This run uses the ASAP7 PDK with modified .lib files. The gates' delay, capacitance and power values were changed, so the results differ from those of the original ASAP7. The other PDK files (.lef, .gds, wire RC) are unchanged.

$ cat config.mk
export PLATFORM = asap7
export DESIGN_NAME = tt_um_pwm_multich
export DESIGN_NICKNAME = d
export VERILOG_FILES = /design/src/rtl/tt_um_pwm_multich.sv
export SDC_FILE = /design/constraint.sdc
export NUM_CORES = 1
export LEC_CHECK = 0
export ABC_AREA = 1
export ABC_CLOCK_PERIOD_IN_PS = 670
export BUFFER_PORTS_ARGS = -buffer_cell BUFx2_ASAP7_75t_R
export CAP_MARGIN = 20
export CORE_ASPECT_RATIO = 0.5
export CORE_MARGIN = 1.2
export CORE_UTILIZATION = 40
export CORNER = TC
export CTS_CLUSTER_DIAMETER = 5
export DETAILED_ROUTE_END_ITERATION = 12
export SYNTH_ARGS = -nofsm -noshare
export SYNTH_HDL_FRONTEND = slang
export SYNTH_SLANG_ARGS = --single-unit
export TC_NLDM_LIB_FILES = /design/modified/asap7sc7p5t_AO_RVT_TT_nldm_211120.lib /design/modified/asap7sc7p5t_INVBUF_RVT_TT_nldm_220122.lib /design/modified/asap7sc7p5t_OA_RVT_TT_nldm_211120.lib /design/modified/asap7sc7p5t_SIMPLE_RVT_TT_nldm_211120.lib /design/modified/asap7sc7p5t_SEQ_RVT_TT_nldm_220123.lib
$ cat constraint.sdc
# times in ps, capacitances in fF
create_clock -name clk -period 670 [get_ports clk]
set_clock_uncertainty 15 [all_clocks]
set_input_delay 67 -clock clk [delete_from_list [all_inputs] [get_ports clk]]
set_output_delay 67 -clock clk [all_outputs]
set_load 3 [all_outputs]
$ cat src/rtl/tt_um_pwm_multich.sv
`default_nettype none
// ============================================================================
// Module      : tt_um_pwm_multich
// Description : N-channel PWM / RC-servo generator. One shared prescaler and
//               frame counter drive CH magnitude comparators. Duty values are
//               written into a shadow bank and copied to the active bank only
//               at the frame boundary, so a frame never sees a partial update.
// Ports       : clk          system clock
//               rst_n        asynchronous active-low reset
//               ena          run enable (counters freeze, outputs idle when 0)
//               mode         0 = PWM, 1 = servo; sampled at the frame boundary
//               wr_en        duty write strobe
//               wr_addr      channel index of the write
//               wr_data      duty value
//               pwm_out      registered PWM outputs (idle level = INV)
//               frame_start  one-clock pulse on the first cycle of each frame
// Revision    : 1.0 - initial release
// ============================================================================
module tt_um_pwm_multich #(
    parameter int              CH         = 4,
    parameter int              DW         = 8,
    parameter int              PW         = 16,
    parameter int              PRE_PWM    = 39,
    parameter int              PRE_SERVO  = 780,
    parameter int              SERVO_MIN  = 13,
    parameter int              SERVO_SPAN = 13,
    parameter logic [CH-1:0]   INV        = '0,
    localparam int             AW         = (CH > 1) ? $clog2(CH) : 1
) (
    input  logic               clk,
    input  logic               rst_n,
    input  logic               ena,
    input  logic               mode,
    input  logic               wr_en,
    input  logic [AW-1:0]      wr_addr,
    input  logic [DW-1:0]      wr_data,
    output logic [CH-1:0]      pwm_out,
    output logic               frame_start
);

    localparam logic [PW-1:0] C_LIM_PWM   = PW'(PRE_PWM);
    localparam logic [PW-1:0] C_LIM_SERVO = PW'(PRE_SERVO);
    localparam logic [DW-1:0] C_FCNT_LAST = {DW{1'b1}};
    localparam int            C_PROD_W    = DW + 5;

    logic [PW-1:0] r_pre_cnt;
    logic [DW-1:0] r_fcnt;
    logic          r_mode_q;
    logic [DW-1:0] r_shadow [CH];
    logic [DW-1:0] r_active [CH];

    logic [PW-1:0] w_lim;
    logic          w_tick;
    logic          w_boundary;
    logic [CH-1:0] w_raw;

    // The prescaler limit follows the mode latched for the current frame, so a
    // mode change on the input never alters the length of a running frame.
    assign w_lim      = r_mode_q ? C_LIM_SERVO : C_LIM_PWM;
    assign w_tick     = ena && (r_pre_cnt == w_lim);
    assign w_boundary = w_tick && (r_fcnt == C_FCNT_LAST);

    // ------------------------------------------------------------------------
    // Shared timebase: prescaler, frame counter, latched mode, frame pulse.
    // The prescaler is always 0 after a boundary tick, so the new limit takes
    // effect from a clean start.
    // ------------------------------------------------------------------------
    always_ff @(posedge clk or negedge rst_n) begin
        if (!rst_n) begin
            r_pre_cnt   <= '0;
            r_fcnt      <= '0;
            r_mode_q    <= 1'b0;
            frame_start <= 1'b0;
        end else begin
            frame_start <= w_boundary;
            if (ena) begin
                r_pre_cnt <= w_tick ? '0 : r_pre_cnt + 1'b1;
            end
            if (w_tick) begin
                r_fcnt <= r_fcnt + 1'b1;
            end
            if (w_boundary) begin
                r_mode_q <= mode;
            end
        end
    end

    // ------------------------------------------------------------------------
    // Duty double buffer. Writes land in the shadow bank whether or not the
    // generator runs; an address with no matching channel writes nothing.
    // The active bank copies the pre-write shadow contents, so a write that
    // coincides with the boundary is deferred by a full frame.
    // ------------------------------------------------------------------------
    always_ff @(posedge clk or negedge rst_n) begin
        if (!rst_n) begin
            for (int i = 0; i < CH; i++) begin
                r_shadow[i] <= '0;
                r_active[i] <= '0;
            end
        end else begin
            for (int i = 0; i < CH; i++) begin
                if (wr_en && (wr_addr == AW'(i))) begin
                    r_shadow[i] <= wr_data;
                end
                if (w_boundary) begin
                    r_active[i] <= r_shadow[i];
                end
            end
        end
    end

    // ------------------------------------------------------------------------
    // Per-channel threshold and compare. The threshold is one bit wider than
    // the frame counter so servo floor plus span cannot wrap. In servo mode
    // the full duty*span product is kept before the shift to avoid losing
    // high-order bits.
    // ------------------------------------------------------------------------
    for (genvar g = 0; g < CH; g++) begin : g_ch
        logic [C_PROD_W-1:0] w_prod;
        logic [DW:0]         w_thr;

        assign w_prod   = C_PROD_W'(r_active[g]) * C_PROD_W'(SERVO_SPAN);
        assign w_thr    = r_mode_q ? ((DW+1)'(SERVO_MIN) + (DW+1)'(w_prod >> DW))
                                   : {1'b0, r_active[g]};
        assign w_raw[g] = ({1'b0, r_fcnt} < w_thr);
    end : g_ch

    always_ff @(posedge clk or negedge rst_n) begin
        if (!rst_n) begin
            pwm_out <= INV;
        end else begin
            pwm_out <= ena ? (w_raw ^ INV) : INV;
        end
    end

endmodule : tt_um_pwm_multich
`default_nettype wire
$ cat asap7_excerpts/config.mk
# Some lines of asap7/config.mk
# The design's config.mk overrides what is set with ?=.
export DONT_USE_CELLS          = *x1p*_ASAP7* *xp*_ASAP7*
export DONT_USE_CELLS          += SDF* ICG*
export PLACE_DENSITY ?= 0.60
export MIN_ROUTING_LAYER       ?= M2
export MIN_CLK_ROUTING_LAYER   ?= M4
export MAX_ROUTING_LAYER       ?= M7
$ cat asap7_excerpts/tech.lef
# Some lines of asap7/lef/asap7_tech_1x_201209.lef
LAYER M1
  TYPE ROUTING ;
  DIRECTION VERTICAL ;
  PITCH 0.036 ;
  WIDTH 0.018 ;
END M1
LAYER M2
  TYPE ROUTING ;
  DIRECTION HORIZONTAL ;
  WIDTH 0.018 ;
  PITCH 0.045 0.036 ;
END M2
LAYER M3
  TYPE ROUTING ;
  DIRECTION VERTICAL ;
  PITCH 0.036 ;
  WIDTH 0.018 ;
END M3
LAYER M4
  TYPE ROUTING ;
  DIRECTION HORIZONTAL ;
  PITCH 0.048 ;
  WIDTH 0.024 ;
END M4
LAYER M5
  TYPE ROUTING ;
  DIRECTION VERTICAL ;
  PITCH 0.048 ;
  WIDTH 0.024 ;
END M5
LAYER M6
  TYPE ROUTING ;
  DIRECTION HORIZONTAL ;
  PITCH 0.064 ;
  WIDTH 0.032 ;
END M6
LAYER M7
  TYPE ROUTING ;
  DIRECTION VERTICAL ;
  PITCH 0.064 ;
  WIDTH 0.032 ;
  TYPE ROUTING ;
  DIRECTION VERTICAL ;
END M7
# Some lines of asap7/lef/asap7sc7p5t_28_R_1x_220121a.lef
SITE asap7sc7p5t
  CLASS CORE ;
  SIZE 0.054 BY 0.270 ;
END asap7sc7p5t
$ cat asap7_excerpts/setRC.tcl
# Some lines of asap7/setRC.tcl
# Resistance in kohm and capacitance in fF, per um of wire. Final timing uses extracted values instead.
set_layer_rc -layer M2 -resistance 4.62311E-02 -capacitance 1.84542E-01
set_layer_rc -layer M3 -resistance 3.63251E-02 -capacitance 1.53955E-01
set_layer_rc -layer M4 -resistance 2.03083E-02 -capacitance 1.89434E-01
set_layer_rc -layer M5 -resistance 1.93005E-02 -capacitance 1.71593E-01
set_layer_rc -layer M6 -resistance 1.18619E-02 -capacitance 1.76146E-01
set_layer_rc -layer M7 -resistance 1.25311E-02 -capacitance 1.47030E-01
set_wire_rc -signal -resistance 3.23151E-02 -capacitance 1.73323E-01
set_wire_rc -clock -resistance 5.13971E-02 -capacitance 1.44549E-01
$ cat asap7_excerpts/modified/cells.lib
/* Modified .lib (not the original ASAP7 values) */
/* An excerpt, not the whole library; the values are the modified ones that the flow read. Cells:
   for some kinds of gate, the type with the most instances after synthesis (run 1). Some cells of
   the worst setup path after synthesis (run 1) are included. Some of that path's arcs have their
   delay table, with only the index points near the path's slews and loads. Of an arc's conditions,
   only those that set its delay on the path are kept. The other tables are samples, cut to their
   first index points. All files have the units and conditions of the first. Other cells, attributes
   and tables are omitted. */
/* /design/modified/asap7sc7p5t_AO_RVT_TT_nldm_211120.lib (modified) */
library (asap7sc7p5t_AO_RVT_TT_nldm_211120) {
  delay_model : table_lookup;
  capacitive_load_unit (1,ff);
  leakage_power_unit : "1pW";
  time_unit : "1ps";
  voltage_unit : "1V";
  nom_voltage : 0.7;
  lu_table_template (delay_template_7x7_x1) {
    variable_1 : input_net_transition;
    variable_2 : total_output_net_capacitance;
  }
  cell (AO21x1_ASAP7_75t_R) {
    area : 0.08748;
    pin (Y) {
      direction : output;
      function : "(A1 * A2) + (B)";
      timing () {
        related_pin : "B";
        timing_sense : positive_unate;
        timing_type : combinational;
        when : "(!A1 * A2)";
        cell_fall (delay_template_7x7_x1) {
          index_1 ("5, 10");
          index_2 ("0.72, 1.44");
          values ( \
            "14.7751, 16.9415", \
            "15.6615, 17.828" \
          );
        }
      }
    }
    pin (A1) {
      direction : input;
      capacitance : 0.517103;
    }
    pin (A2) {
      direction : input;
      capacitance : 0.530119;
    }
    pin (B) {
      direction : input;
      capacitance : 0.530785;
    }
  }
  cell (AOI21x1_ASAP7_75t_R) {
    area : 0.11664;
    leakage_power () {
      value : 111.724;
    }
    pin (Y) {
      direction : output;
      function : "(!A1 * !B) + (!A2 * !B)";
    }
    pin (A1) {
      direction : input;
      capacitance : 1.03464;
    }
    pin (A2) {
      direction : input;
      capacitance : 0.895859;
    }
    pin (B) {
      direction : input;
      capacitance : 1.05496;
    }
  }
}
/* /design/modified/asap7sc7p5t_INVBUF_RVT_TT_nldm_220122.lib (modified) */
library (asap7sc7p5t_INVBUF_RVT_TT_nldm_211120) {
  lu_table_template (delay_template_7x7_x1) {
    variable_1 : input_net_transition;
    variable_2 : total_output_net_capacitance;
  }
  cell (BUFx2_ASAP7_75t_R) {
    area : 0.0729;
    leakage_power () {
      value : 85.9484;
    }
    pin (Y) {
      direction : output;
      function : "A";
    }
    pin (A) {
      direction : input;
      capacitance : 0.395366;
    }
  }
  cell (BUFx4f_ASAP7_75t_R) {
    area : 0.11664;
    pin (Y) {
      direction : output;
      function : "A";
      timing () {
        related_pin : "A";
        timing_sense : positive_unate;
        timing_type : combinational;
        cell_fall (delay_template_7x7_x1) {
          index_1 ("10, 20, 40");
          index_2 ("2.88, 5.76, 11.52, 23.04");
          values ( \
            "14.5262, 16.7243, 20.6398, 27.9083", \
            "17.2057, 19.4556, 23.3614, 30.5947", \
            "21.8611, 24.2124, 28.192, 35.4828" \
          );
        }
      }
    }
    pin (A) {
      direction : input;
      capacitance : 0.743101;
    }
  }
  cell (INVx1_ASAP7_75t_R) {
    area : 0.04374;
    leakage_power () {
      value : 27.6258;
    }
    pin (Y) {
      direction : output;
      function : "!A";
      timing () {
        related_pin : "A";
        timing_sense : negative_unate;
        timing_type : combinational;
        cell_rise (delay_template_7x7_x1) {
          index_1 ("5, 10, 20, 40");
          index_2 ("0.72, 1.44, 2.88");
          values ( \
            "5.18036, 7.38094, 11.6816", \
            "6.52452, 8.71193, 12.9847", \
            "8.6949, 11.4514, 15.8735", \
            "11.7674, 15.5239, 21.1771" \
          );
        }
      }
    }
    pin (A) {
      direction : input;
      capacitance : 0.440149;
    }
  }
  cell (INVx4_ASAP7_75t_R) {
    area : 0.08748;
    pin (Y) {
      direction : output;
      function : "!A";
      timing () {
        related_pin : "A";
        timing_sense : negative_unate;
        timing_type : combinational;
        cell_fall (delay_template_7x7_x1) {
          index_1 ("5, 10");
          index_2 ("2.88, 5.76");
          values ( \
            "4.3304, 6.12893", \
            "5.54528, 7.44545" \
          );
        }
      }
    }
    pin (A) {
      direction : input;
      capacitance : 1.65888;
    }
  }
}
/* /design/modified/asap7sc7p5t_OA_RVT_TT_nldm_211120.lib (modified) */
library (asap7sc7p5t_OA_RVT_TT_nldm_211120) {
  lu_table_template (delay_template_7x7_x1) {
    variable_1 : input_net_transition;
    variable_2 : total_output_net_capacitance;
  }
  power_lut_template (power_template_7x7_x1) {
    variable_1 : input_transition_time;
    variable_2 : total_output_net_capacitance;
  }
  cell (OAI21x1_ASAP7_75t_R) {
    area : 0.11664;
    leakage_power () {
      value : 91.0553;
    }
    pin (Y) {
      direction : output;
      function : "(!A1 * !A2) + (!B)";
      timing () {
        related_pin : "A2";
        timing_sense : negative_unate;
        timing_type : combinational;
        cell_rise (delay_template_7x7_x1) {
          index_1 ("10, 20");
          index_2 ("0.72, 1.44");
          values ( \
            "7.48218, 9.30234", \
            "9.06131, 11.0136" \
          );
        }
      }
      internal_power () {
        related_pin : "B";
        when : "(!A1 * A2)";
        rise_power (power_template_7x7_x1) {
          index_1 ("5, 10, 20");
          index_2 ("0.72, 1.44, 2.88");
          values ( \
            "0.353617, 0.357415, 0.363517", \
            "0.343316, 0.350195, 0.352695", \
            "0.33884, 0.340851, 0.348781" \
          );
        }
      }
    }
    pin (A1) {
      direction : input;
      capacitance : 1.00116;
    }
    pin (A2) {
      direction : input;
      capacitance : 0.857247;
    }
    pin (B) {
      direction : input;
      capacitance : 1.12562;
    }
  }
}
/* /design/modified/asap7sc7p5t_SIMPLE_RVT_TT_nldm_211120.lib (modified) */
library (asap7sc7p5t_SIMPLE_RVT_TT_nldm_211120) {
  lu_table_template (delay_template_7x7_x1) {
    variable_1 : input_net_transition;
    variable_2 : total_output_net_capacitance;
  }
  power_lut_template (power_template_7x7_x1) {
    variable_1 : input_transition_time;
    variable_2 : total_output_net_capacitance;
  }
  cell (AND3x1_ASAP7_75t_R) {
    area : 0.08748;
    leakage_power () {
      value : 83.6308;
    }
    pin (Y) {
      direction : output;
      function : "(A * B * C)";
      timing () {
        related_pin : "A";
        timing_sense : positive_unate;
        timing_type : combinational;
        cell_rise (delay_template_7x7_x1) {
          index_1 ("5, 10, 20");
          index_2 ("0.72, 1.44, 2.88");
          values ( \
            "17.9606, 21.0622, 26.3664", \
            "19.0232, 22.1635, 27.4069", \
            "21.3734, 24.4235, 29.7184" \
          );
        }
      }
    }
    pin (A) {
      direction : input;
      capacitance : 0.572062;
    }
    pin (B) {
      direction : input;
      capacitance : 0.536425;
    }
    pin (C) {
      direction : input;
      capacitance : 0.535721;
    }
  }
  cell (NAND2x1_ASAP7_75t_R) {
    area : 0.08748;
    leakage_power () {
      value : 56.566;
    }
    pin (Y) {
      direction : output;
      function : "(!A) + (!B)";
      internal_power () {
        related_pin : "B";
        rise_power (power_template_7x7_x1) {
          index_1 ("5, 10, 20");
          index_2 ("0.72, 1.44");
          values ( \
            "0.321866, 0.334669", \
            "0.309203, 0.319235", \
            "0.296677, 0.30431" \
          );
        }
      }
    }
    pin (A) {
      direction : input;
      capacitance : 0.851557;
    }
    pin (B) {
      direction : input;
      capacitance : 0.851685;
    }
  }
  cell (NAND2x2_ASAP7_75t_R) {
    area : 0.1458;
    pin (Y) {
      direction : output;
      function : "(!A) + (!B)";
      timing () {
        related_pin : "B";
        timing_sense : negative_unate;
        timing_type : combinational;
        cell_fall (delay_template_7x7_x1) {
          index_1 ("5, 10, 20");
          index_2 ("1.44, 2.88");
          values ( \
            "4.28205, 5.64367", \
            "5.2993, 6.70029", \
            "6.63469, 8.49574" \
          );
        }
      }
    }
    pin (A) {
      direction : input;
      capacitance : 1.65296;
    }
    pin (B) {
      direction : input;
      capacitance : 1.75399;
    }
  }
  cell (NOR2x1_ASAP7_75t_R) {
    area : 0.08748;
    leakage_power () {
      value : 77.139;
    }
    pin (Y) {
      direction : output;
      function : "(!A * !B)";
      timing () {
        related_pin : "A";
        timing_sense : negative_unate;
        timing_type : combinational;
        cell_rise (delay_template_7x7_x1) {
          index_1 ("5, 10");
          index_2 ("0.72, 1.44");
          values ( \
            "9.21118, 11.9957", \
            "10.7035, 13.51" \
          );
        }
      }
    }
    pin (A) {
      direction : input;
      capacitance : 0.710966;
    }
    pin (B) {
      direction : input;
      capacitance : 0.722198;
    }
  }
  cell (OR3x1_ASAP7_75t_R) {
    area : 0.08748;
    leakage_power () {
      value : 54.3326;
    }
    pin (Y) {
      direction : output;
      function : "(A) + (B) + (C)";
      timing () {
        related_pin : "C";
        timing_sense : positive_unate;
        timing_type : combinational;
        cell_fall (delay_template_7x7_x1) {
          index_1 ("5, 10");
          index_2 ("0.72, 1.44");
          values ( \
            "31.3159, 35.32", \
            "32.5629, 36.5913" \
          );
        }
      }
    }
    pin (A) {
      direction : input;
      capacitance : 0.419971;
    }
    pin (B) {
      direction : input;
      capacitance : 0.392674;
    }
    pin (C) {
      direction : input;
      capacitance : 0.392877;
    }
  }
  cell (TIEHIx1_ASAP7_75t_R) {
    area : 0.04374;
    leakage_power () {
      value : 0.754076;
    }
    pin (H) {
      direction : output;
      function : "1";
    }
  }
  cell (XOR2x2_ASAP7_75t_R) {
    area : 0.16038;
    leakage_power () {
      value : 122.04;
    }
    pin (Y) {
      direction : output;
      function : "(A * !B) + (!A * B)";
      timing () {
        related_pin : "A";
        timing_sense : positive_unate;
        timing_type : combinational;
        when : "!B";
        cell_rise (delay_template_7x7_x1) {
          index_1 ("5, 10");
          index_2 ("1.44, 2.88, 5.76");
          values ( \
            "21.2775, 24.8861, 31.0706", \
            "22.3918, 25.9979, 32.1823" \
          );
        }
      }
    }
    pin (A) {
      direction : input;
      capacitance : 0.672211;
    }
    pin (B) {
      direction : input;
      capacitance : 0.709583;
    }
  }
}
/* /design/modified/asap7sc7p5t_SEQ_RVT_TT_nldm_220123.lib (modified) */
library (asap7sc7p5t_SEQ_RVT_TT_nldm_220123) {
  lu_table_template (delay_template_7x7) {
    variable_1 : input_net_transition;
    variable_2 : total_output_net_capacitance;
  }
  power_lut_template (passive_power_template_7x1) {
    variable_1 : input_transition_time;
  }
  cell (DFFASRHQNx1_ASAP7_75t_R) {
    area : 0.37908;
    leakage_power () {
      value : 152.934;
    }
    pin (QN) {
      direction : output;
      function : "IQN";
      timing () {
        related_pin : "CLK";
        timing_sense : non_unate;
        timing_type : rising_edge;
        cell_rise (delay_template_7x7) {
          index_1 ("5, 10, 20");
          index_2 ("0.72, 1.44");
          values ( \
            "37.4388, 41.225", \
            "38.6978, 42.4828", \
            "41.1473, 44.9449" \
          );
        }
      }
    }
    pin (CLK) {
      direction : input;
      capacitance : 0.374948;
      internal_power () {
        when : "(!D * !RESETN * !SETN * !QN)";
        rise_power (passive_power_template_7x1) {
          index_1 ("5, 10, 20");
          values ( \
            "0.472615, 0.467471, 0.458834" \
          );
        }
      }
    }
    pin (D) {
      direction : input;
      capacitance : 0.45496;
    }
    pin (RESETN) {
      direction : input;
      capacitance : 0.59923;
    }
    pin (SETN) {
      direction : input;
      capacitance : 0.874355;
    }
    ff (IQN,IQNN) {
      clear : "!SETN";
      clocked_on : "CLK";
      next_state : "!D";
      preset : "!RESETN";
    }
  }
}
Results with the modified .lib:
# Word level (Yosys, flattened, before mapping)
# Cells that the tools add are included.
[op_classes]
addsub = 6
n_mul = 4
n_div = 0
n_lt_le_gt_ge = 4
eq_ne = 5
shifts = 0
muxes = 7
bitwise_logic = 0
reduce_logical = 7
[op_table]
columns = ["cell", "count"]
rows = [
  ["multiplier 8 x 4 -> 12 bit (second input constant)", 4],
  ["< comparator 8 bit", 4],
  ["2-to-1 mux 8 bit", 4],
  ["adder 4 x 4 -> 5 bit (first input constant)", 4],
  ["adder 16 x 1 -> 16 bit (second input constant)", 1],
  ["== test 16 x 10 -> 1 bit", 1],
  ["2-to-1 mux 16 bit", 1],
  ["2-to-1 mux 10 bit", 1],
  ["adder 8 x 1 -> 8 bit (second input constant)", 1],
  ["== test 8 bit (second input constant)", 1],
  ["logical AND 1 bit", 6],
  ["== test 2 bit (second input constant)", 2],
  ["2-to-1 mux 4 bit", 1],
  ["== test 2 x 1 -> 1 bit (second input constant)", 1],
  ["zero test 2 bit", 1],
]
[word_totals]
reg_bits = 94
latchBits = 0
ramBits = 0
mem_bits_ro = 0
inputBits = 15
out_inout_bits = 5
wordCells = 46
memories = 0

# Longest topological paths before layout
# Gate-level depths: netlist (run 1).
[depth]
word_depth = 5
mapped_depth = 23
mapped_depth_nobuf = 22

# Worst setup path after synthesis (run 1)
# Ideal clock, no wire load.
[synth_timing]
path_kind = "input-to-reg"
start = "in ena"
end = "reg r_active[0] (netlist bit)"
setup_time_ps = 13.9
arrival_ps = 252.7
required_ps = 641.1
setup_slack_ps = 388.4
cell_stages = 12
n_path_buf = 3
cell_sequence = "BUFx6f -> INVx4 -> OR3x1 -> OR5x1 -> INVx1 -> NAND2x1 -> AO21x1 -> INVx3 -> NAND2x2 -> BUFx6f -> BUFx4f -> OAI21x1"
[synth_via]
elab_chain_cells = 2
[synth_lines]
columns = ["item", "line_no", "rtl"]
rows = [
  ["from (decl)", "32", "input logic ena,"],
  ["logical AND 1 bit", "60", "assign w_tick = ena && (r_pre_cnt == w_lim);"],
  ["logical AND 1 bit", "61", "assign w_boundary = w_tick && (r_fcnt == C_FCNT_LAST);"],
  ["to (signal, indexed assignment)", "106", "r_active[i] <= r_shadow[i];"],
  ["to (decl)", "50", "logic [DW-1:0] r_active [CH];"],
]
# No other way between the ends.
# A chain may end at the register's enable or synchronous reset.

# Final worst setup path (run 1)
[layout_timing]
start = "in ena"
end = "reg r_active[17] (netlist bit)"
# Same word-level chain as after synthesis.

# Cells and area after synthesis (run 1), for the excerpt's cell types
[synth_cell_usage]
columns = ["lib_cell", "count", "area_um2"]
rows = [
  ["NAND2x1", 236, 20.645],
  ["INVx1", 155, 6.780],
  ["OAI21x1", 122, 14.230],
  ["DFFASRHQNx1", 94, 35.634],
  ["AOI21x1", 56, 6.532],
  ["NOR2x1", 47, 4.112],
  ["OR3x1", 31, 2.712],
  ["BUFx2", 27, 1.968],
  ["AO21x1", 19, 1.662],
  ["XOR2x2", 17, 2.726],
  ["NAND2x2", 11, 1.604],
  ["AND3x1", 11, 0.962],
  ["BUFx4f", 5, 0.583],
  ["INVx4", 2, 0.175],
  ["TIEHIx1", 1, 0.044],
  ["other types (22)", 214, 26.084],
  ["total", 1048, 126.452],
]

# Cell delays on the worst setup path before layout (run 1)
# Ideal clock, no wire load.
[synth_launch]
path_kind = "input-to-reg"
input_arrival_ps = 67.0
[synth_arcs]
columns = ["lib_cell", "pins", "edge_in_out", "input_transition_ps", "fanout", "load_cap_fF", "arc_delay_ps"]
rows = [
  ["BUFx6f", "A->Y", "rise->rise", 0.0, 7, 5.99, 11.7],
  ["INVx4", "A->Y", "rise->fall", 9.8, 10, 5.09, 7.0],
  ["OR3x1", "C->Y", "fall->fall", 8.2, 1, 0.36, 30.1],
  ["OR5x1", "E->Y", "fall->fall", 10.7, 1, 0.44, 50.3],
  ["INVx1", "A->Y", "fall->rise", 15.7, 1, 0.85, 8.2],
  ["NAND2x1", "B->Y", "rise->fall", 9.3, 1, 0.53, 4.7],
  ["AO21x1", "B->Y", "fall->fall", 5.4, 1, 1.25, 16.5],
  ["INVx3", "A->Y", "fall->rise", 9.5, 5, 5.17, 9.3],
  ["NAND2x2", "B->Y", "rise->fall", 13.1, 3, 1.68, 6.0],
  ["BUFx6f", "A->Y", "fall->fall", 6.6, 10, 9.07, 15.7],
  ["BUFx4f", "A->Y", "fall->fall", 11.2, 10, 8.57, 19.0],
  ["OAI21x1", "A2->Y", "fall->rise", 14.2, 1, 0.45, 7.5],
]
[synth_capture]
arrival_ps = 252.7
required_ps = 641.1
setup_slack_ps = 388.4

Results with the modified .lib:
==> run_results.csv, run 1 <==
group,metric,value,unit
status,outcome,"finished, final reports clean",
global_routing,gr-total-overflow,0,
synthesis,syn-cell-area,126,sq um
setup_path,crit_family,"simple AND/OR/NAND/NOR gates",
clock_network,holdBufCountCts,0,
timing,worst_slew_pin_slew,243,ps
setup_path,crit_required,689,ps
timing,finalSetupTns,0,ps
setup_path,crit_start,"ena",
global_routing,grt_pass1_wl,3890,microns
global_routing,grt_max_degree,67,
detailed_routing,post_drt_wl_per_cell,1.97,microns
synthesis,seq_area_frac_synth,0.282,
timing,hold_ws,21.7,ps
die,core.rowCount,46,
global_routing,grt_pass1_vias,7743,
clock_network,cts_sinks,94,
setup_path,critical_path_class,"in2reg",
timing,max_freq,2980,MHz
layout,post-route-util,0.424,
clock_network,postCtsResizedCells,0,
setup_path,end_kind,"flip-flop",
power_and_ir_drop,total_leakage_power,69.7,nW
setup_path,crit_buf_inv,4,
detailed_routing,drc,0,
placement,port_buffers,19,
synthesis,synth-simple-area-share,0.342,
layout,drive_gt1_frac,0.154,
power_and_ir_drop,power_density,3590,mW/mm^2
timing,setup_viol,0,
setup_path,worst_path_largest_cell_delay,53,ps
setup_path,r2r_start,"r_pre_cnt[4]$_DFFE_PN0P_",
clock_network,cts_buffers,9,
detailed_routing,ant_nets,0,
setup_path,path_cells,"BUFx2 > INVx4 > OR3x1 > OR5x1 > INVx1 > NAND2x1 > AO21x1 > INVx3 > NAND2x2 > NAND2x1 > OAI21x1",
die,die_w,27.5,microns
setup_path,critPathLaunchType,"input pin",
setup_path,crit_top_cell,"NAND2x1",
placement,gp_congestion,0.548,
synthesis,yosys_warnings,1,
detailed_routing,vias,8413,
detailed_routing,wirelength,2390,microns
timing,period_share,0.501,
synthesis,synthFlopType,"DFFASRHQNx1",
synthesis,synth_cell_types,37,
global_routing,grtUsageTotal,0.0723,
clock_network,clock_latency,40,ps
synthesis,synth-xor-area-share,0.0257,
setup_path,timing.rr.end,"r_active[17]$_DFFE_PN0P_",
die,start_util,0.406,
setup_path,crit_cells,11,
die,dieArea,412,sq um
clock_network,cts_tree,"built",
synthesis,synth_area_per_cell,0.121,sq um
clock_network,postCtsSetupRepairBufs,0,
hold_path,hp-class,"reg2reg",
timing,period_needed,336,ps
timing,relSlewSlack,0.241,
layout,final_cell_mix,"NAND2x1, INVx1, OAI21x1",
setup_path,rr_worst_depth,10,
clock_network,clockBufferDepth,2,
synthesis,synthArstFlopShare,1.00,
layout,layout.cells.most_common,"NAND2x1",
timing,maxSlewViolCount,0,
job,drv_cap,0,
placement,place_hpwl,1830,microns
detailed_routing,first_iter_violations,153,
synthesis,synth_comb_area_leader,"simple AND/OR/NAND/NOR gates",
clock_network,htreeDepth,3,
die,ios,20,
synthesis,synth_fa_ha_area_frac,0,
die,core-area,311,sq um
clock_network,cts_root_buffer,"BUFx8",
clock_network,clk_pin_slew_worst_paths,13,ps
setup_path,worstPathArrival,354,ps
layout,area_delta_synth_final,4.45,%
detailed_routing,avgViaCountPerCell,6.91,
synthesis,ys_ff_latch,94,
synthesis,synth_compound_area_frac,0.232,
timing,finalHoldViolCount,0,
power_and_ir_drop,fin_total_pwr,0.474,mW
die,die_height,15.0,microns
setup_path,cp-endpoint,"r_active[17]$_DFFE_PN0P_",
setup_path,cp_slowest_cell,"OR5x1",
layout,num_antenna_cells,0,
power_and_ir_drop,ir_drop,2.27,mV
setup_path,crit_path_max_fanout,66,
detailed_routing,dr.pass1.iters,4,
timing,rsz0062_at_grt,"no",
setup_path,r2r_slack,336,ps
synthesis,synthesis.instances,1048,
layout,fin_nets,1135,
[synthesized netlist by cell type (4+ instances only)]
cell | number | area [sq um]
NAND2x2 | 11 | 1.60
OR3x1 | 31 | 2.71
NAND3x1 | 63 | 10.1
AND4x1 | 4 | 0.408
INVx2 | 29 | 1.69
OA21x2 | 49 | 5.00
AND3x1 | 11 | 0.962
AO21x1 | 19 | 1.66
OA211x2 | 4 | 0.467
OAI22x1 | 4 | 0.583
DFFASRHQNx1 | 94 | 35.6
OAI21x1 | 122 | 14.2
AOI21x1 | 56 | 6.53
BUFx2 | 27 | 1.97
BUFx4f | 5 | 0.583
OR4x1 | 4 | 0.408
NAND3x2 | 4 | 1.17
BUFx6f | 14 | 2.04
NOR2x1 | 47 | 4.11
XOR2x2 | 17 | 2.73
INVx1 | 155 | 6.78
NAND2x1 | 236 | 20.6
INVx3 | 10 | 0.729
AND2x2 | 7 | 0.612
BUFx3 | 7 | 0.612
[cells by family (layout without fill, tap and decap cells)]
kind of cell / after synthesis / in the layout
flip-flops: 94 / 94
buffers and inverters: 251 / 235
AO/OA/AOI/OAI: 260 / 260
XOR/XNOR: 20 / 20
AND/OR/NAND/NOR: 422 / 422
other: 1 / 94
[area by class of cell]
type	count	area (sq um)
multi-input cells	702	75.8
well taps	92	2.68
flip-flops and latches	94	35.6
clock buffers	10	1.65
clock inverters	6	1.05
inverters	197	9.49
repair buffers	22	1.65
fillers	1577	179
tie cells	94	4.11
[stage by stage]
step                      worst slack, ps  cells  area (sq um)
final                                 334   1217           132
after global routing                  326   1217           132
after CTS                             354   1217           132
after detailed placement              315   1201           129
after global placement                320   1201           129
after floorplan                       388   1141           131
[layer usage]
layer,share of wire,routed length [microns],vias to the layer above,global-route usage
M1,-,-,3346,-
M2,0.44,1040,4754,0.180
M3,0.49,1170,288,0.142
M4,0.061,147,25,0.0151
M5,0.015,35,0,0.0130
M6,0,0,0,0
M7,0,0,-,0
[power by group]
part / switching, mW / internal [mW] / total (mW)
registers: 0.0144 / 0.251 / 0.265
clock network: 0.0541 / 0.0957 / 0.150
logic: 0.0246 / 0.0345 / 0.0592
[worst min path at each step]
| stage | start | cells past startpoint | to | slack (ps) |
|---|---|---|---|---|
| final | r_shadow[24]$_DFFE_PN0P_ | 1 | r_active[24]$_DFFE_PN0P_ | 22 |
| after floorplan | r_shadow[12]$_DFFE_PN0P_ | 1 | r_active[12]$_DFFE_PN0P_ | 23 |
| after global placement | r_shadow[29]$_DFFE_PN0P_ | 1 | r_active[29]$_DFFE_PN0P_ | 24 |
| after global routing | r_shadow[24]$_DFFE_PN0P_ | 1 | r_active[24]$_DFFE_PN0P_ | 23 |
| after detailed placement | r_shadow[24]$_DFFE_PN0P_ | 1 | r_active[24]$_DFFE_PN0P_ | 24 |
| after CTS | r_shadow[24]$_DFFE_PN0P_ | 1 | r_active[24]$_DFFE_PN0P_ | 22 |
[flip-flops by register name (all words and copies together), names as in the netlist]
register / cells
r_mode_q: 1
frame_start: 1
r_pre_cnt: 16
r_fcnt: 8
pwm_out: 4
r_active: 32
r_shadow: 32
No activity file was read; power rests on OpenSTA's default activity.
==> run 2, diff against run 1 <==
--- a/config.mk
+++ b/config.mk
@@ -6,7 +6,7 @@
 export NUM_CORES = 1
 export LEC_CHECK = 0
 export ABC_AREA = 1
-export ABC_CLOCK_PERIOD_IN_PS = 670
+export ABC_CLOCK_PERIOD_IN_PS = 349
 export BUFFER_PORTS_ARGS = -buffer_cell BUFx2_ASAP7_75t_R
 export CAP_MARGIN = 20
 export CORE_ASPECT_RATIO = 0.5
==> constraint.sdc (replaced) <==
# times in ps, capacitances in fF
create_clock -name clk -period 349 [get_ports clk]
set_clock_uncertainty 15 [all_clocks]
set_input_delay 34.9 -clock clk [delete_from_list [all_inputs] [get_ports clk]]
set_output_delay 34.9 -clock clk [all_outputs]
set_load 3 [all_outputs]
Results with the modified .lib:
==> run_results.csv, run 2 (same netlist as run 1, synthesis figures left out) <==
group,metric,value,unit
clock_network,clockBufferDepth,2,
die,ios,20,
clock_network,cts_buffers,9,
layout,nFillCells,1646,
clock_network,cts_tree,"built",
clock_network,htreeDepth,3,
global_routing,grtUsageTotal,0.0723,
layout,fin_nets,1146,
setup_path,path_cells,"INVx2 > NAND2x1 > NAND2x1 > AOI21x1 > INVx1 > NAND2x1 > NAND2x1 > INVx2 > NAND3x2 > NAND2x1 > NAND2x1 > AOI21x1 > OAI21x1 > NAND3x1 > INVx1 > AOI21x1 > NAND3x1 > AOI21x1",
layout,drive_gt1_frac,0.162,
clock_network,cts_root_buffer,"BUFx8",
timing,relSlewSlack,0.505,
clock_network,clk_pin_slew_worst_paths,14,ps
timing,maxSlewViolCount,0,
hold_path,hp-class,"in2reg",
timing,worst_slew_pin_slew,158,ps
timing,finalHoldViolCount,0,
setup_path,crit_required,360,ps
timing,setup_viol,0,
job,drv_cap,0,
global_routing,grt_pass1_wl,3890,microns
die,die_height,15.0,microns
layout,final_cell_mix,"NAND2x1, INVx1, OAI21x1",
placement,place_inst,1207,
clock_network,holdBufCountCts,3,
setup_path,crit_buf_inv,4,
clock_network,cts_sinks,94,
layout,post-route-util,0.429,
setup_path,critical_path_class,"reg2reg",
die,start_util,0.406,
layout,regArea,35.6,sq um
timing,period_needed,304,ps
die,die_w,27.5,microns
placement,place_hpwl,1890,microns
detailed_routing,dr.pass1.iters,4,
setup_path,critPathLaunchType,"flip-flop",
detailed_routing,vias,8446,
power_and_ir_drop,ir_drop,3.87,mV
setup_path,crit_top_cell,"NAND2x1",
die,dieArea,412,sq um
placement,gp_congestion,0.570,
global_routing,grt_max_degree,39,
placement,port_buffers,19,
layout,largest_registers,"r_active (32), r_shadow (32), r_pre_cnt (16)",
layout,layout.cells.most_common,"NAND2x1",
setup_path,worstPathArrival,315,ps
timing,rsz0062_at_grt,"no",
power_and_ir_drop,power_density,7890,mW/mm^2
layout,num_antenna_cells,0,
clock_network,postCtsSetupRepairBufs,0,
setup_path,crit_start,"r_active[13]$_DFFE_PN0P_",
setup_path,worst_path_largest_cell_delay,68,ps
setup_path,crit_path_max_fanout,9,
timing,max_freq,3290,MHz
detailed_routing,avgViaCountPerCell,6.88,
global_routing,grt_pass1_vias,7920,
detailed_routing,drc,0,
global_routing,gr-total-overflow,0,
setup_path,cp_slowest_cell,"DFFASRHQNx1",
detailed_routing,ant_nets,0,
timing,finalSetupTns,0,ps
detailed_routing,dr_wl_m4,126,microns
setup_path,r2r_start,"r_active[13]$_DFFE_PN0P_",
detailed_routing,wl_m3,1200,microns
detailed_routing,post_drt_wl_per_cell,1.97,microns
status,outcome,"finished, final reports clean",
power_and_ir_drop,total_leakage_power,72.0,nW
layout,multi_input_area,75.8,sq um
detailed_routing,wirelength,2420,microns
die,core.rowCount,46,
die,core-area,311,sq um
clock_network,clock_latency,41,ps
detailed_routing,m2_length,1050,microns
layout,layout.cells.non_filler,1228,
setup_path,crit_family,"simple AND/OR/NAND/NOR gates",
detailed_routing,first_iter_violations,150,
clock_network,postCtsResizedCells,0,
timing,period_share,0.872,
setup_path,end_kind,"flip-flop",
layout,area_delta_synth_final,5.65,%
hold_path,min_from,"wr_data[7]",
power_and_ir_drop,fin_total_pwr,1.05,mW
[run 2: cell count changes in the layout (fill, tap and decap cells not counted)]
cell          previous run  this run
BUFx2                   20        26
BUFx24                   0         3
BUFx3                    3         7
BUFx6f                   0         2
CKINVDCx6p67             2         0
INVx4                    4         2
[run 2: metrics by stage]
stage / instance area (sq um) / hold slack (ps) / setup slack (ps)
floorplan: 131 / 4.45 / 88.1
global placement: 130 / 23.9 / 48.1
detailed placement: 130 / 24.3 / 44.9
CTS: 133 / 0.350 / 45.3
global route: 134 / 0.952 / 29.8
finish: 134 / 2.28 / 44.8
[run 2: path summary, 6_finish.rpt]
| path | end | slack [ps] | cells after the start |
|---|---|---|---|
| hold reg to reg | r_active[14]$_DFFE_PN0P_ | 23 | 1 |
| hold / removal | r_shadow[31]$_DFFE_PN0P_ | 2 | 2 |
| max in group asynchronous | r_shadow[22]$_DFFE_PN0P_ | 217 | 3 |
| setup reg to reg | pwm_out[2]$_DFF_PN0_ | 45 | 18 |
| min in group asynchronous | r_shadow[19]$_DFFE_PN0P_ | 7 | 2 |
| setup / recovery | pwm_out[2]$_DFF_PN0_ | 45 | 18 |
[run 2: report_power, final]
| group | total [mW] | switching [mW] | internal [mW] |
|---|---|---|---|
| sequential | 0.510 | 0.0278 | 0.482 |
| combinational | 0.116 | 0.0480 | 0.0680 |
| clock | 0.428 | 0.0977 | 0.330 |
[run 2: worst reg2reg max path: stages (launching register included)]
cell and delay [ps]:
DFFASRHQNx1 68, INVx2 23, NAND2x1 16, NAND2x1 9, AOI21x1 11, INVx1 8, NAND2x1 12, NAND2x1 9
INVx2 13, NAND3x2 10, NAND2x1 13, NAND2x1 8, AOI21x1 16, OAI21x1 15, NAND3x1 11, INVx1 7
AOI21x1 9, NAND3x1 7, AOI21x1 9
[run 2: layout make-up]
cell class	instances	area share
Sequential cell	94	0.267
Clock inverter	2	0.00131
Tie cell	94	0.0308
Tap cell	92	0.0201
Timing Repair Buffer	33	0.0199
Inverter	197	0.0710
Multi-Input combinational cell	702	0.567
Clock buffer	14	0.0227
[run 2: per-layer routing]
metal | part of all wire | track usage | vias up
M2 | 0.44 | 0.176 | 4768
M4 | 0.052 | 0.0141 | 34
M3 | 0.50 | 0.146 | 274
M5 | 0.017 | 0.0137 | 0
M1 | - | - | 3370
M6 | 0 | 0 | 0
M7 | 0 | 0 | -
==> run 3, diff against run 2 <==
--- a/config.mk
+++ b/config.mk
@@ -10,7 +10,6 @@
 export BUFFER_PORTS_ARGS = -buffer_cell BUFx2_ASAP7_75t_R
 export CAP_MARGIN = 20
 export CORE_ASPECT_RATIO = 0.5
-export CORE_MARGIN = 1.2
 export CORE_UTILIZATION = 40
 export CORNER = TC
 export CTS_CLUSTER_DIAMETER = 5
Results with the modified .lib:
==> run_results.csv, run 3 (same netlist as run 1, synthesis figures left out) <==
group,metric,value,unit
clock_network,holdBufCountCts,3,
placement,place_hpwl,1840,microns
power_and_ir_drop,netSwitchingFraction,0.186,
power_and_ir_drop,total_leakage_power,71.6,nW
detailed_routing,first_iter_violations,146,
clock_network,htreeDepth,3,
job,drv_cap,0,
global_routing,gr-total-overflow,0,
layout,largest_registers,"r_active (32), r_shadow (32), r_pre_cnt (16)",
detailed_routing,wirelength,2390,microns
placement,dp_slack,45.7,ps
clock_network,clock_latency,39,ps
timing,setup_ws,46.5,ps
timing,setup_viol,0,
power_and_ir_drop,p_int,0.778,mW
clock_network,postCtsResizedCells,0,
timing,rsz0062_at_grt,"no",
layout,drive_gt1_frac,0.162,
global_routing,grt_max_degree,66,
die,start_util,0.405,
setup_path,crit_required,362,ps
clock_network,cts_sinks,94,
power_and_ir_drop,ir_drop,5.66,mV
die,ios,20,
layout,regArea,35.6,sq um
power_and_ir_drop,p_comb_frac,0.120,
timing,worst_slew_pin_slew,149,ps
power_and_ir_drop,p_switching,0.178,mW
placement,port_buffers,19,
setup_path,crit_path_max_fanout,10,
layout,fin_nets,1146,
detailed_routing,ant_nets,0,
clock_network,cts_buffers,9,
detailed_routing,avgViaCountPerCell,6.74,
clock_network,clockBufferDepth,2,
status,outcome,"finished, final reports clean",
layout,final_cell_mix,"NAND2x1, INVx1, OAI21x1",
global_routing,grtUsageTotal,0.0759,
power_and_ir_drop,power_density,7120,mW/mm^2
layout,nFillCells,1609,
timing,maxSlewViolCount,0,
global_routing,grt_pass1_wl,3890,microns
die,die_w,27.1,microns
detailed_routing,drc,0,
setup_path,critical_path_class,"reg2reg",
timing,period_needed,303,ps
timing,relSlewSlack,0.534,
layout,num_antenna_cells,0,
setup_path,worstPathArrival,316,ps
layout,layout.cells.most_common,"NAND2x1",
die,dieArea,396,sq um
timing,finalSetupTns,0,ps
hold_path,hp-class,"in2reg",
clock_network,postCtsSetupRepairBufs,0,
timing,period_share,0.867,
setup_path,end_kind,"flip-flop",
die,core-area,312,sq um
timing,max_freq,3310,MHz
clock_network,clk_pin_slew_worst_paths,13,ps
detailed_routing,post_drt_wl_per_cell,1.91,microns
detailed_routing,vias,8440,
setup_path,critPathLaunchType,"flip-flop",
placement,gp_congestion,0.574,
die,core.rowCount,46,
global_routing,grt_pass1_vias,7903,
clock_network,cts_tree,"built",
timing,finalHoldViolCount,0,
power_and_ir_drop,pwr-share-clk,0.348,
layout,multi_input_area,75.8,sq um
detailed_routing,dr.pass1.iters,3,
clock_network,cts_root_buffer,"BUFx8",
layout,area_delta_synth_final,6.16,%
power_and_ir_drop,p_seq_frac,0.532,
die,die_height,14.6,microns
## run 3: cell types whose count changed in the layout (fill, tap and decap cells not counted), moves of 2 or more
cell,previous run,this run
BUFx24,3,1
BUFx6f,2,4
BUFx2,26,22
INVx4,2,4
## run 3: worst max-delay path, cell delays in order (launching register included)
cell	delay [ps]
DFFASRHQNx1	75
INVx3	24
NAND3x1	11
NAND2x1	10
NAND2x1	6
NAND2x1	8
INVx1	7
NAND2x1	12
OAI21x1	13
AOI21x1	10
OAI21x1	8
NAND2x2	10
INVx1	12
NAND2x2	12
NAND2x1	6
OAI21x1	10
OAI21x1	7
NAND2x1	8
OAI21x1	6
INVx1	6
OAI21x1	6
INVx2	4
## run 3: layout make-up
class | count | area share
clock buffer | 10 | 0.0150
clock inverter | 6 | 0.00739
inverter | 197 | 0.0707
multi-input combinational | 702 | 0.565
sequential | 94 | 0.265
tap | 116 | 0.0252
tie | 94 | 0.0306
timing repair buffer | 33 | 0.0209
## run 3: through the flow
stage	area (sq um)	total power, mW	instances	hold slack [ps]	util
floorplan	131	0.613	1141	4.45	-
global placement	131	0.629	1233	23.9	0.420
detailed placement	131	0.630	1233	24.3	0.420
CTS	134	0.958	1252	1.63	0.430
global route	134	0.977	1252	1.43	0.430
finish	134	0.956	1252	2.87	0.430
## run 3: metal layers
metal	vias up	wire, microns	global-route usage
M4	29	162	0.0164
M2	4780	1020	0.187
M5	0	32	0.0122
M3	262	1170	0.153
M1	3369	-	-
M7	-	0	0
M6	0	0	0
## run 3: final timing paths
kind                            cells after the start  slack, ps                      from                        to
worst max-delay path                               21         46  r_active[19]$_DFFE_PN0P_      pwm_out[1]$_DFF_PN0_
worst min-delay path                                2          3                wr_data[4]   r_shadow[4]$_DFFE_PN0P_
worst max register to register                     21         46  r_active[19]$_DFFE_PN0P_      pwm_out[1]$_DFF_PN0_
worst min register to register                      1         21   r_shadow[0]$_DFFE_PN0P_   r_active[0]$_DFFE_PN0P_
max in group asynchronous                           3        230                     rst_n  r_pre_cnt[9]$_DFFE_PN0P_
min in group asynchronous                           2          6                     rst_n  r_active[20]$_DFFE_PN0P_
## run 3: power groups by stage
| stage | Clock (mW) | Combinational [mW] | Sequential, mW |
|---|---|---|---|
| 2_1_floorplan | 0 | 0.100 | 0.512 |
| 3_3_place_gp | 0 | 0.113 | 0.517 |
| 3_5_place_dp | 0 | 0.113 | 0.517 |
| 4_1_cts | 0.335 | 0.115 | 0.508 |
| 5_1_grt | 0.346 | 0.121 | 0.510 |
| 6_report | 0.332 | 0.115 | 0.508 |
